File: src/rtl/game_status_if.sv
// Signal bundle between the game-flow controller and the rest of the game:
// hazard/door/key inputs toward the controller, status/respawn outputs back.
interface game_status_if;
    logic [7:0] keycode;
    logic       is_dead_boy;
    logic       is_dead_girl;
    logic       boy_at_door;
    logic       girl_at_door;
    logic [3:0] status;
    logic       level_reset;
    logic [1:0] dead_who;

    modport master (
        output keycode, is_dead_boy, is_dead_girl, boy_at_door, girl_at_door,
        input  status, level_reset, dead_who
    );

    modport slave (
        input  keycode, is_dead_boy, is_dead_girl, boy_at_door, girl_at_door,
        output status, level_reset, dead_who
    );
endinterface

File: src/rtl/game_status_ctrl.sv
// Game-flow controller: START/PLAY/WIN/GAMEOVER one-hot status, frame-debounced death,
// minimum hold on end pages and a one-cycle level_reset pulse on every PLAY entry.
module game_status_ctrl #(
    parameter int unsigned DEATH_FRAMES  = 2,
    parameter int unsigned GAMEOVER_HOLD = 60,
    parameter logic [7:0]  START_KEY     = 8'h28,
    parameter int unsigned CNT_W         = 6
) (
    input logic         Clk,
    input logic         Reset,
    input logic         frame_clk,
    game_status_if.slave gs
);

    typedef enum logic [3:0] {
        StStart    = 4'b0001,
        StPlay     = 4'b0010,
        StWin      = 4'b0100,
        StGameover = 4'b1000
    } state_e;

    state_e             state_q, state_d;
    logic [CNT_W-1:0]   death_cnt_q, death_cnt_d;
    logic [CNT_W-1:0]   hold_cnt_q, hold_cnt_d;
    logic [1:0]         dead_who_q, dead_who_d;
    logic               level_reset_q, level_reset_d;
    logic [7:0]         key_prev_q;
    // [0],[1]: synchronizer; [2]: previous synced value for edge detect
    logic [2:0]         fsync_q;

    logic             frame_tick;
    logic             key_hit;
    logic             dead;
    logic             hold_done;
    logic [CNT_W-1:0] death_inc;

    assign frame_tick = fsync_q[1] & ~fsync_q[2];
    assign key_hit    = (gs.keycode == START_KEY) && (key_prev_q != START_KEY);
    assign dead       = gs.is_dead_boy | gs.is_dead_girl;
    assign hold_done  = (hold_cnt_q == CNT_W'(GAMEOVER_HOLD));
    assign death_inc  = death_cnt_q + CNT_W'(1);

    always_comb begin
        state_d       = state_q;
        death_cnt_d   = death_cnt_q;
        hold_cnt_d    = hold_cnt_q;
        dead_who_d    = dead_who_q;
        level_reset_d = 1'b0;
        case (state_q)
            StStart: begin
                if (key_hit) begin
                    state_d       = StPlay;
                    level_reset_d = 1'b1;
                    death_cnt_d   = '0;
                    dead_who_d    = 2'b00;
                end
            end
            StPlay: begin
                if (frame_tick) begin
                    if (dead) begin
                        death_cnt_d = death_inc;
                        dead_who_d  = dead_who_q | {gs.is_dead_boy, gs.is_dead_girl};
                        if (death_inc == CNT_W'(DEATH_FRAMES)) begin
                            state_d    = StGameover;
                            hold_cnt_d = '0;
                        end
                    end else begin
                        death_cnt_d = '0;
                        dead_who_d  = 2'b00;
                        if (gs.boy_at_door && gs.girl_at_door) begin
                            state_d    = StWin;
                            hold_cnt_d = '0;
                        end
                    end
                end
            end
            StWin, StGameover: begin
                // Keys pressed before the hold expires are dropped, not queued
                if (key_hit && hold_done) begin
                    dead_who_d  = 2'b00;
                    death_cnt_d = '0;
                    if (state_q == StGameover) begin
                        state_d       = StPlay;
                        level_reset_d = 1'b1;
                    end else begin
                        state_d = StStart;
                    end
                end else if (frame_tick && !hold_done) begin
                    hold_cnt_d = hold_cnt_q + CNT_W'(1);
                end
            end
            default: begin
                state_d     = StStart;
                death_cnt_d = '0;
                hold_cnt_d  = '0;
                dead_who_d  = 2'b00;
            end
        endcase
    end

    always_ff @(posedge Clk) begin
        if (Reset) begin
            state_q       <= StStart;
            death_cnt_q   <= '0;
            hold_cnt_q    <= '0;
            dead_who_q    <= 2'b00;
            level_reset_q <= 1'b0;
            key_prev_q    <= 8'h00;
            fsync_q       <= 3'b000;
        end else begin
            state_q       <= state_d;
            death_cnt_q   <= death_cnt_d;
            hold_cnt_q    <= hold_cnt_d;
            dead_who_q    <= dead_who_d;
            level_reset_q <= level_reset_d;
            key_prev_q    <= gs.keycode;
            fsync_q       <= {fsync_q[1:0], frame_clk};
        end
    end

    assign gs.status      = state_q;
    assign gs.level_reset = level_reset_q;
    assign gs.dead_who    = dead_who_q;

endmodule
File: src/flat_wrapper.sv
// flat-port wrapper written by rule: the top's interface ports become plain ports
module game_status_ctrl_flat 
#(
    parameter int unsigned DEATH_FRAMES  = 2,
    parameter int unsigned GAMEOVER_HOLD = 60,
    parameter logic [7:0]  START_KEY     = 8'h28,
    parameter int unsigned CNT_W         = 6
)
  (Clk, Reset, frame_clk, gs_keycode, gs_is_dead_boy, gs_is_dead_girl, gs_boy_at_door, gs_girl_at_door, gs_status, gs_level_reset, gs_dead_who);
  game_status_if gs_i ();
  input logic Clk;
  input logic Reset;
  input logic frame_clk;
  input wire logic [$bits(gs_i.keycode)-1:0] gs_keycode;
  input wire logic [$bits(gs_i.is_dead_boy)-1:0] gs_is_dead_boy;
  input wire logic [$bits(gs_i.is_dead_girl)-1:0] gs_is_dead_girl;
  input wire logic [$bits(gs_i.boy_at_door)-1:0] gs_boy_at_door;
  input wire logic [$bits(gs_i.girl_at_door)-1:0] gs_girl_at_door;
  output wire logic [$bits(gs_i.status)-1:0] gs_status;
  output wire logic [$bits(gs_i.level_reset)-1:0] gs_level_reset;
  output wire logic [$bits(gs_i.dead_who)-1:0] gs_dead_who;
  assign gs_i.keycode = gs_keycode;
  assign gs_i.is_dead_boy = gs_is_dead_boy;
  assign gs_i.is_dead_girl = gs_is_dead_girl;
  assign gs_i.boy_at_door = gs_boy_at_door;
  assign gs_i.girl_at_door = gs_girl_at_door;
  assign gs_status = gs_i.status;
  assign gs_level_reset = gs_i.level_reset;
  assign gs_dead_who = gs_i.dead_who;
  game_status_ctrl #(.DEATH_FRAMES(DEATH_FRAMES), .GAMEOVER_HOLD(GAMEOVER_HOLD), .START_KEY(START_KEY), .CNT_W(CNT_W)) u_core (.Clk(Clk), .Reset(Reset), .frame_clk(frame_clk), .gs(gs_i));
endmodule
File: config.mk
export PLATFORM = asap7
export DESIGN_NAME = game_status_ctrl_flat
export DESIGN_NICKNAME = d
export VERILOG_FILES = /design/src/rtl/game_status_if.sv /design/src/rtl/game_status_ctrl.sv /design/src/flat_wrapper.sv
export SDC_FILE = /design/constraint.sdc
export NUM_CORES = 1
export LEC_CHECK = 0
export BUFFER_PORTS_ARGS = -buffer_cell BUFx2_ASAP7_75t_R
export CORE_MARGIN = 1
export CORE_UTILIZATION = 42
export CORNER = BC
export DETAILED_ROUTE_END_ITERATION = 8
export GPL_TIMING_DRIVEN = 0
export SLEW_MARGIN = 15
export SYNTH_ARGS = -nofsm -noshare
export SYNTH_HDL_FRONTEND = slang
export SYNTH_SLANG_ARGS = --single-unit
File: constraint.sdc
# times in ps, capacitances in fF
create_clock -name Clk -period 300 [get_ports Clk]
set_input_delay 75 -clock Clk [delete_from_list [all_inputs] [get_ports Clk]]
set_output_delay 75 -clock Clk [all_outputs]
set_load 1 [all_outputs]
==> impl_metrics.ini, run 1 <==
[worst_hold_path]
hold_path.class = register to register

[global_routing]
grt_usage_pct = 6.990
grt_pass1_wl_um = 797
grt_overflow = 0
grt_max_degree = 11
grt_pass1_vias = 1783

[clock_tree]
cts_setup_buffers = 0
h-tree-depth = 2
clock-sinks = 30
cts_resized = 0
clockBufferDepth = 2
clock_latency_ps = 38
cts_tree = done
hold_buffers = 0
numCtsBuffers = 5
clkTransAtPathRegs_ps = 24
cts_root_buf = BUFx2

[drt]
drc = 0
wl_um = 478
vias = 1813
wl_per_cell_um = 1.719
via_per_inst = 6.522
ant_nets = 0
firstDrtPassIters = 3
drt_iter0_drc = 22

[synth]
ys_warn_count = 1
synthCells = 195
synth_common_cells = INVx1, DFFHQNx1, AND2x2
synth_top_area_cell = DFFHQNx1
ys_ff_latch = 30
synth-async-reset-ratio_pct = 0
yosysUniqueCellTypes = 29
syn-num-nets = 210
seq_area_frac_synth_pct = 36.67
yosys-top-cells-area = DFFHQNx1, AND2x2, INVx1
synth_area_um2 = 23.85
syn-mean-instance-area_um2 = 0.1223
synthMostInstantiatedCell = INVx1
synth_top_cell_area_share_pct = 36.67
ys.flop_type = DFFHQNx1

[layout]
diodes = 0
fin_nets = 238
drive_gt1_share_pct = 33.04
area_growth_pct = 17.85

[sta]
worst-slew-pin-transition_ps = 50.96
finalHoldViolCount = 0
fmax_mhz = 4543
fin_skew_ps = 3.497
setup_violations = 0
tns_ps = 0
maxSlewHeadroom_pct = 84.08
setup_slack_ps = 79.86
period_minus_slack_ps = 220.1
rsz0062_at_grt = no
fin_crit_sh_pct = 73.38
slew_violations = 0

[setup_path]
cp-start-kind = register
crit_end = u_core.gs.dead_who[1]
cp_slowest_stage_delay_ps = 55
crit_chain = XOR2x2, OA211x2, OR4x1, BUFx6f, AO221x1, AOI221x1
end_kind = register
rr_worst_depth = 6
cp.arrival_ps = 245
r2r_slack_ps = 80
worstReg2RegStart = u_core.gs.status[3]
crit_type = register to register
crit_start = u_core.gs.status[3]
cp.required_ps = 325
worst_path_max_delay_cell = DFFHQNx1
cp_max_fo = 10
regToRegEndpoint = u_core.gs.dead_who[1]

[outcome]
status = complete, no violations

[die]
row_count = 27
die_area_um2 = 90.94
io_pins = 22
die_h_um = 9.536
start_util_pct = 43.59
core-area_um2 = 54.72
fp.dieW_um = 9.536

[placement]
portBuffers = 21
hpwl_um = 363.2
gp_congestion = 0.5422
post-place-ws_ps = 57.50

[power]
cellPowerDensity_mw_per_mm2 = 20010
leakagePower_nw = 17.20
irDropWorstVdd_v = 0.003457

[run]
maxCapViolations = 0
-- per-stage QoR --
| step | power (mW) | cell area (um^2) | instances | hold WS (ps) | util (%) |
|---|---|---|---|---|---|
| 2_1_floorplan | 0.3771 | 23.85 | 195 | 32.83 | - |
| 3_3_place_gp | 0.4099 | 26.96 | 270 | 33.70 | 49.27 |
| 3_5_place_dp | 0.4129 | 26.96 | 270 | 34.02 | 49.27 |
| 4_1_cts | 0.5624 | 28.11 | 278 | 34.66 | 51.37 |
| 5_1_grt | 0.5775 | 28.11 | 278 | 35.55 | 51.37 |
| 6_report | 0.5625 | 28.11 | 278 | 34.41 | 51.37 |
-- metal layers --
layer	share of wire [%]	routed length (um)	global-route usage, %	up-vias
M7	0	0	0	-
M6	0	0	0	0
M5	3.3	16	2.351	0
M4	9.2	44	2.986	23
M3	49	233	13.59	103
M2	38	183	15.16	945
M1	-	-	-	742
-- area by class of cell --
type	count	area (um^2)
plain buffers	8	0.6561
fillers	311	26.61
flip-flops and latches	30	8.748
repair buffers	21	1.531
clock buffers	8	1.152
well taps	54	1.575
inverters	32	1.400
multi-input cells	125	13.05
-- critical path, delay by kind of cell, from the launching register on --
family,cells,cell delay (ps)
xor+xnor,1,32
flops,1,55
simple gates,1,35
buf+inv,1,20
compound gates,3,62
-- where the power goes --
group / internal [mW] / switching, mW / leakage (nW) / total (mW)
clock network: 0.0969 / 0.0576 / 0.989 / 0.155
logic: 0.112 / 0.111 / 11.4 / 0.223
registers: 0.170 / 0.0148 / 4.86 / 0.185
-- state kept, by name, indices dropped and copies added (netlist names) --
signal,count
u_core.key_prev_q,8
u_core.death_cnt_q,6
u_core.hold_cnt_q,6
u_core.gs.status,4
u_core.fsync_q,3
u_core.gs.dead_who,2
u_core.gs.level_reset,1
-- worst min path at each step --
| stage | from | endpoint | slack (ps) | cells after the start |
|---|---|---|---|---|
| finish | u_core.fsync_q[0] | u_core.fsync_q[1] | 34 | 1 |
| global route | u_core.fsync_q[0] | u_core.fsync_q[1] | 36 | 1 |
| CTS | u_core.fsync_q[0] | u_core.fsync_q[1] | 35 | 1 |
| detailed placement | u_core.fsync_q[0] | u_core.fsync_q[1] | 34 | 1 |
| global placement | u_core.fsync_q[0] | u_core.fsync_q[1] | 34 | 1 |
| floorplan | u_core.fsync_q[0] | u_core.fsync_q[1] | 33 | 1 |
-- layout by cell type, fill, tap and decap left out --
cell and n:
BUFx2 33, BUFx6f 1, OR5x1 3, OAI21x1 1, XNOR2x2 1, AOI221x1 3, NOR2x1 13, OA21x2 5
AND5x1 1, BUFx24 1, AO221x1 4, BUFx4f 1, OR4x1 6, AOI211x1 2, AO33x2 1, XOR2x2 2
AOI21x1 2, OR2x2 4, AND4x1 7, INVx1 32, AO21x1 7, AO32x1 6, OA31x2 1, NAND2x1 5
DFFHQNx1 30, BUFx12 1, AND3x1 14, AND2x2 18, OA211x2 5, OR3x1 11, NOR3x1 1, AO22x1 2
-- cells by family (layout without fill, tap and decap cells) --
group,after synthesis,after routing,synth area share (%)
simple gates,83,83,32.03
buf+inv,40,69,8.619
compound gates,39,39,20.66
flops,30,30,36.67
xor+xnor,3,3,2.017
(Power assumes the default switching activity.)
==> inputs of run 2 (changes only) <==
- clock period: 300 -> 210 ps (I/O delays scaled with it)
==> run 2 against run 1 <==
Effect of this change:
- utilization up 0.75 points
- sequential power increased by 43%
- worst setup slack got worse by 78 ps
- clock power up 42%
- first-iteration DRC count increased by 36%
- die area stayed put
- clock skew up 0.16 ps
- critical path depth unchanged
- count of clock-buffer cells in the layout did not move
- global-route usage hardly changed
- critical path type unchanged
- highest routed layer unchanged
==> impl_metrics.ini, run 2 (synthesis results as in run 1) <==
[outcome]
status = complete, no violations

[power]
cellPowerDensity_mw_per_mm2 = 28400
leakagePower_nw = 17.91
irDropWorstVdd_v = 0.004946
totalPowerFinal_uw = 809.9

[drt]
wl_um = 486
via_per_inst = 6.635
drc = 0
wl_per_cell_um = 1.723
drt_iter0_drc = 30
firstDrtPassIters = 3
ant_nets = 0
vias = 1871

[die]
io_pins = 22
row_count = 27
start_util_pct = 43.59
die_h_um = 9.536
die_area_um2 = 90.94
core-area_um2 = 54.72
fp.dieW_um = 9.536

[setup_path]
cp.arrival_ps = 232
r2r_slack_ps = 2
cp_max_fo = 5
crit_type = register to register
end_kind = register
cp.required_ps = 234
cp-start-kind = register

[layout]
final_cell_mix = BUFx2, INVx1, DFFHQNx1
diodes = 0
drive_gt1_share_pct = 36.40
layout.cells.non_filler = 282
fin_area_um2 = 28.52
largest_register_ffs = 8
area_growth_pct = 19.56
final_common_cell = BUFx2
fin_nets = 242
utilization_pct = 52.12
reg_top3 = u_core.key_prev_q x8, u_core.death_cnt_q x6, u_core.hold_cnt_q x6
top_register = u_core.key_prev_q

[clock_tree]
clockBufferDepth = 2
clock_latency_ps = 38
hold_buffers = 0
cts_root_buf = BUFx2
cts_tree = done
h-tree-depth = 2
clock-sinks = 30
numCtsBuffers = 5
clkTransAtPathRegs_ps = 24

[sta]
setup_violations = 0
fmax_mhz = 4811
fin_crit_sh_pct = 98.97
worst-slew-pin-transition_ps = 49.57
fin_skew_ps = 3.657
hold_ws_ps = 23.77
period_minus_slack_ps = 207.8
rsz0062_at_grt = yes
slew_violations = 0
maxSlewHeadroom_pct = 84.51
tns_ps = 0
setup_slack_ps = 2.154
finalHoldViolCount = 0

[placement]
placed_area_um2 = 26.96
portBuffers = 21
gp_congestion = 0.5422
post-place-ws_ps = -10.00
hpwl_um = 363.2
place_inst = 270

[global_routing]
grt_pass1_vias = 1802
grt_max_degree = 11
grt_usage_pct = 7.038
grt_pass1_wl_um = 803
grt_overflow = 0

[worst_hold_path]
hold_path.class = input port to register

[run]
maxCapViolations = 0
[run 2: changes by cell type in the layout (fill, tap and decap cells not counted), sizes merged]
| cell | before | now |
|---|---|---|
| BUF | 37 | 41 |
[run 2: area by class of cell]
type                            instances  area, um^2
Fill cell                             309       26.20
Multi-Input combinational cell        125       13.06
Sequential cell                        30       8.806
Timing Repair Buffer                   25       1.866
Tap cell                               54       1.575
Inverter                               32       1.400
Clock buffer                            8       1.152
Buffer                                  8      0.6561
[run 2: power breakdown]
part / leakage, nW / internal [mW] / total [mW] / switching [mW]
Clock: 0.989 / 0.138 / 0.220 / 0.0812
Sequential: 5.02 / 0.245 / 0.264 / 0.0189
Combinational: 11.9 / 0.163 / 0.326 / 0.163
Total: 17.9 / 0.547 / 0.810 / 0.263
[run 2: worst max-delay path: stages (launching register included)]
cell	delay (ps)
DFFHQNx2	52
XOR2x2	27
OA211x2	27
OR4x1	34
BUFx6f	19
AO221x1	22
AOI221x1	11
[run 2: routing by layer]
layer  vias to the layer above  global-route usage, %  wire length [um]
M7                           -                      0                 0
M6                           0                      0                 0
M5                           0                  2.351                16
M4                          18                  2.986                41
M3                          94                  13.83               239
M2                        1009                  15.12               189
M1                         750                      -                 -
[run 2: final timing paths]
check	startpoint	endpoint	cells after the start
worst max-delay path	u_core.gs.status[2]	u_core.gs.dead_who[1]	6
worst min-delay path	frame_clk	u_core.fsync_q[0]	2
worst max register to register	u_core.gs.status[2]	u_core.gs.dead_who[1]	6
worst min register to register	u_core.fsync_q[0]	u_core.fsync_q[1]	1
[run 2: repair_timing]
| action | in CTS | in global routing |
|---|---|---|
| pin swaps | 0 | 1 |
| gates cloned | 0 | 1 |
| setup buffers | 2 | 1 |
| resized for setup | 4 | 1 |
| endpoints found under the hold margin | 0 | 0 |
| endpoints found under the setup margin | 4 | 3 |
==> inputs of run 3 (changes only) <==
- BUFFER_PORTS_ARGS: -buffer_cell BUFx2_ASAP7_75t_R -> -buffer_cell BUFx4_ASAP7_75t_R
==> run 3 against run 2 <==
Effect of this change:
- design area increased by 0.82%
- combinational power increased by 5%
- die area unchanged
- register-to-register slack improved by 3 ps
- sequential cell count unchanged
- clock skew decreased by 0.96 ps
- utilization increased by 0.43 points
- worst hold slack improved by 7.1 ps
- critical endpoint is now u_core.death_cnt_q[4]
==> impl_metrics.ini, run 3 (synthesis results as in run 1) <==
[outcome]
status = complete, no violations

[setup_path]
cp.required_ps = 240
regToRegEndpoint = u_core.death_cnt_q[4]
cp_slowest_stage_delay_ps = 54
end_kind = register
worst_path_max_delay_cell = DFFHQNx2
cp_max_fo = 10
crit_path_frequent_cell = AND3x1
crit_chain = INVx1, AND3x1, BUFx2, AND4x1, AND3x1, OA31x2
cp-start-kind = register
worstReg2RegStart = u_core.gs.status[1]
r2r_slack_ps = 5
crit_type = register to register
rr_worst_depth = 6
cp.arrival_ps = 235

[die]
io_pins = 22
die_area_um2 = 90.94
fp.dieW_um = 9.536
core-area_um2 = 54.72
row_count = 27
start_util_pct = 43.59
die_h_um = 9.536

[sta]
fmax_mhz = 4874
slew_violations = 0
maxSlewHeadroom_pct = 84.69
worst-slew-pin-transition_ps = 48.98
setup_violations = 0
finalHoldViolCount = 0
fin_skew_ps = 2.701
fin_crit_sh_pct = 97.70
rsz0062_at_grt = no
period_minus_slack_ps = 205.2
tns_ps = 0
setup_slack_ps = 4.829

[global_routing]
grt_overflow = 0
grt_pass1_vias = 1786
grt_max_degree = 11
grt_pass1_wl_um = 805
grt_usage_pct = 7.094

[layout]
drive_gt1_share_pct = 36.12
reg_top3 = u_core.key_prev_q x8, u_core.death_cnt_q x6, u_core.hold_cnt_q x6
area_growth_pct = 20.54
fin_nets = 241
final_cell_mix = INVx1, DFFHQNx1, BUFx4
diodes = 0
final_common_cell = INVx1
fin_area_um2 = 28.75
layout.cells.non_filler = 281
largest_register_ffs = 8
top_register = u_core.key_prev_q

[drt]
ant_nets = 0
top_layer = M5
m3WireLength_um = 241
vias = 1845
firstDrtPassIters = 4
wl_m2_um = 193
via_per_inst = 6.566
wl_um = 493
dr_wl_m4_um = 41
wl_per_cell_um = 1.754
drc = 0
drt_iter0_drc = 49

[clock_tree]
numCtsBuffers = 5
clockBufferDepth = 2
h-tree-depth = 2
cts_tree = done
cts_root_buf = BUFx2
clock_latency_ps = 37
hold_buffers = 0
clock-sinks = 30
clkTransAtPathRegs_ps = 21

[placement]
hpwl_um = 368.1
portBuffers = 21
gp_congestion = 0.5330
post-place-ws_ps = -12.53
place_inst = 270
placed_area_um2 = 27.57

[worst_hold_path]
hold_end = u_core.fsync_q[0]
hp-start = frame_clk
hold_path.class = input port to register
min_path_cells = 2

[run]
maxCapViolations = 0

[power]
cellPowerDensity_mw_per_mm2 = 26570
leakagePower_nw = 18.23
irDropWorstVdd_v = 0.005444
run 3: critical path, delay by kind of cell, from the launching register on:
kind / cells / cell delay [ps]
AO/OA/AOI/OAI: 1 / 21
flip-flops: 1 / 54
buffers and inverters: 2 / 40
AND/OR/NAND/NOR: 3 / 80
run 3: worst max path at each step:
stage	to	depth (start not counted)	slack, ps	from
2_1_floorplan	u_core.death_cnt_q[3]	6	9	u_core.gs.status[3]
3_3_place_gp	u_core.gs.status[1]	7	-11	gs_is_dead_girl
3_5_place_dp	u_core.hold_cnt_q[1]	7	-13	gs_is_dead_girl
4_1_cts	u_core.gs.dead_who[0]	6	0.9	u_core.hold_cnt_q[4]
5_1_grt	u_core.death_cnt_q[4]	6	3	u_core.gs.status[1]
6_report	u_core.death_cnt_q[4]	6	5	u_core.gs.status[1]
run 3: layout make-up:
cell class | count | area (um^2)
Fill cell | 315 | 25.97
Multi-Input combinational cell | 125 | 13.11
Sequential cell | 30 | 8.821
Timing Repair Buffer | 24 | 2.406
Tap cell | 54 | 1.575
Inverter | 32 | 1.400
Clock buffer | 8 | 0.7873
Buffer | 8 | 0.6561
run 3: routing by layer:
layer,global-route usage [%],up-vias
M1,-,748
M2,15.11,983
M3,14.26,99
M4,2.894,15
M5,2.207,0
M6,0,0
M7,0,-
run 3: where the power goes:
group	switching (mW)	leakage, nW	internal, mW
clock	0.0758	0.576	0.0814
combinational	0.164	12.6	0.177
sequential	0.0193	5.06	0.246
total	0.259	18.2	0.505
run 3: what timing repair did:
| item | 4_1_cts | 5_1_grt |
|---|---|---|
| setup buffers | 2 | 1 |
| setup endpoints to repair | 4 | 2 |
| gates cloned | 0 | 0 |
| hold endpoints to repair | 0 | 0 |
| pin swaps | 0 | 1 |
| gates resized for setup | 2 | 4 |
run 3: through the flow:
step                total power [mW]  hold slack, ps  utilization (%)
CTS                           0.7590           30.15            52.20
global placement              0.5973           33.75            50.39
floorplan                     0.5387           32.83                -
detailed placement            0.6002           33.38            50.39
global route                  0.7863           28.10            52.54
finish                        0.7638           30.89            52.54
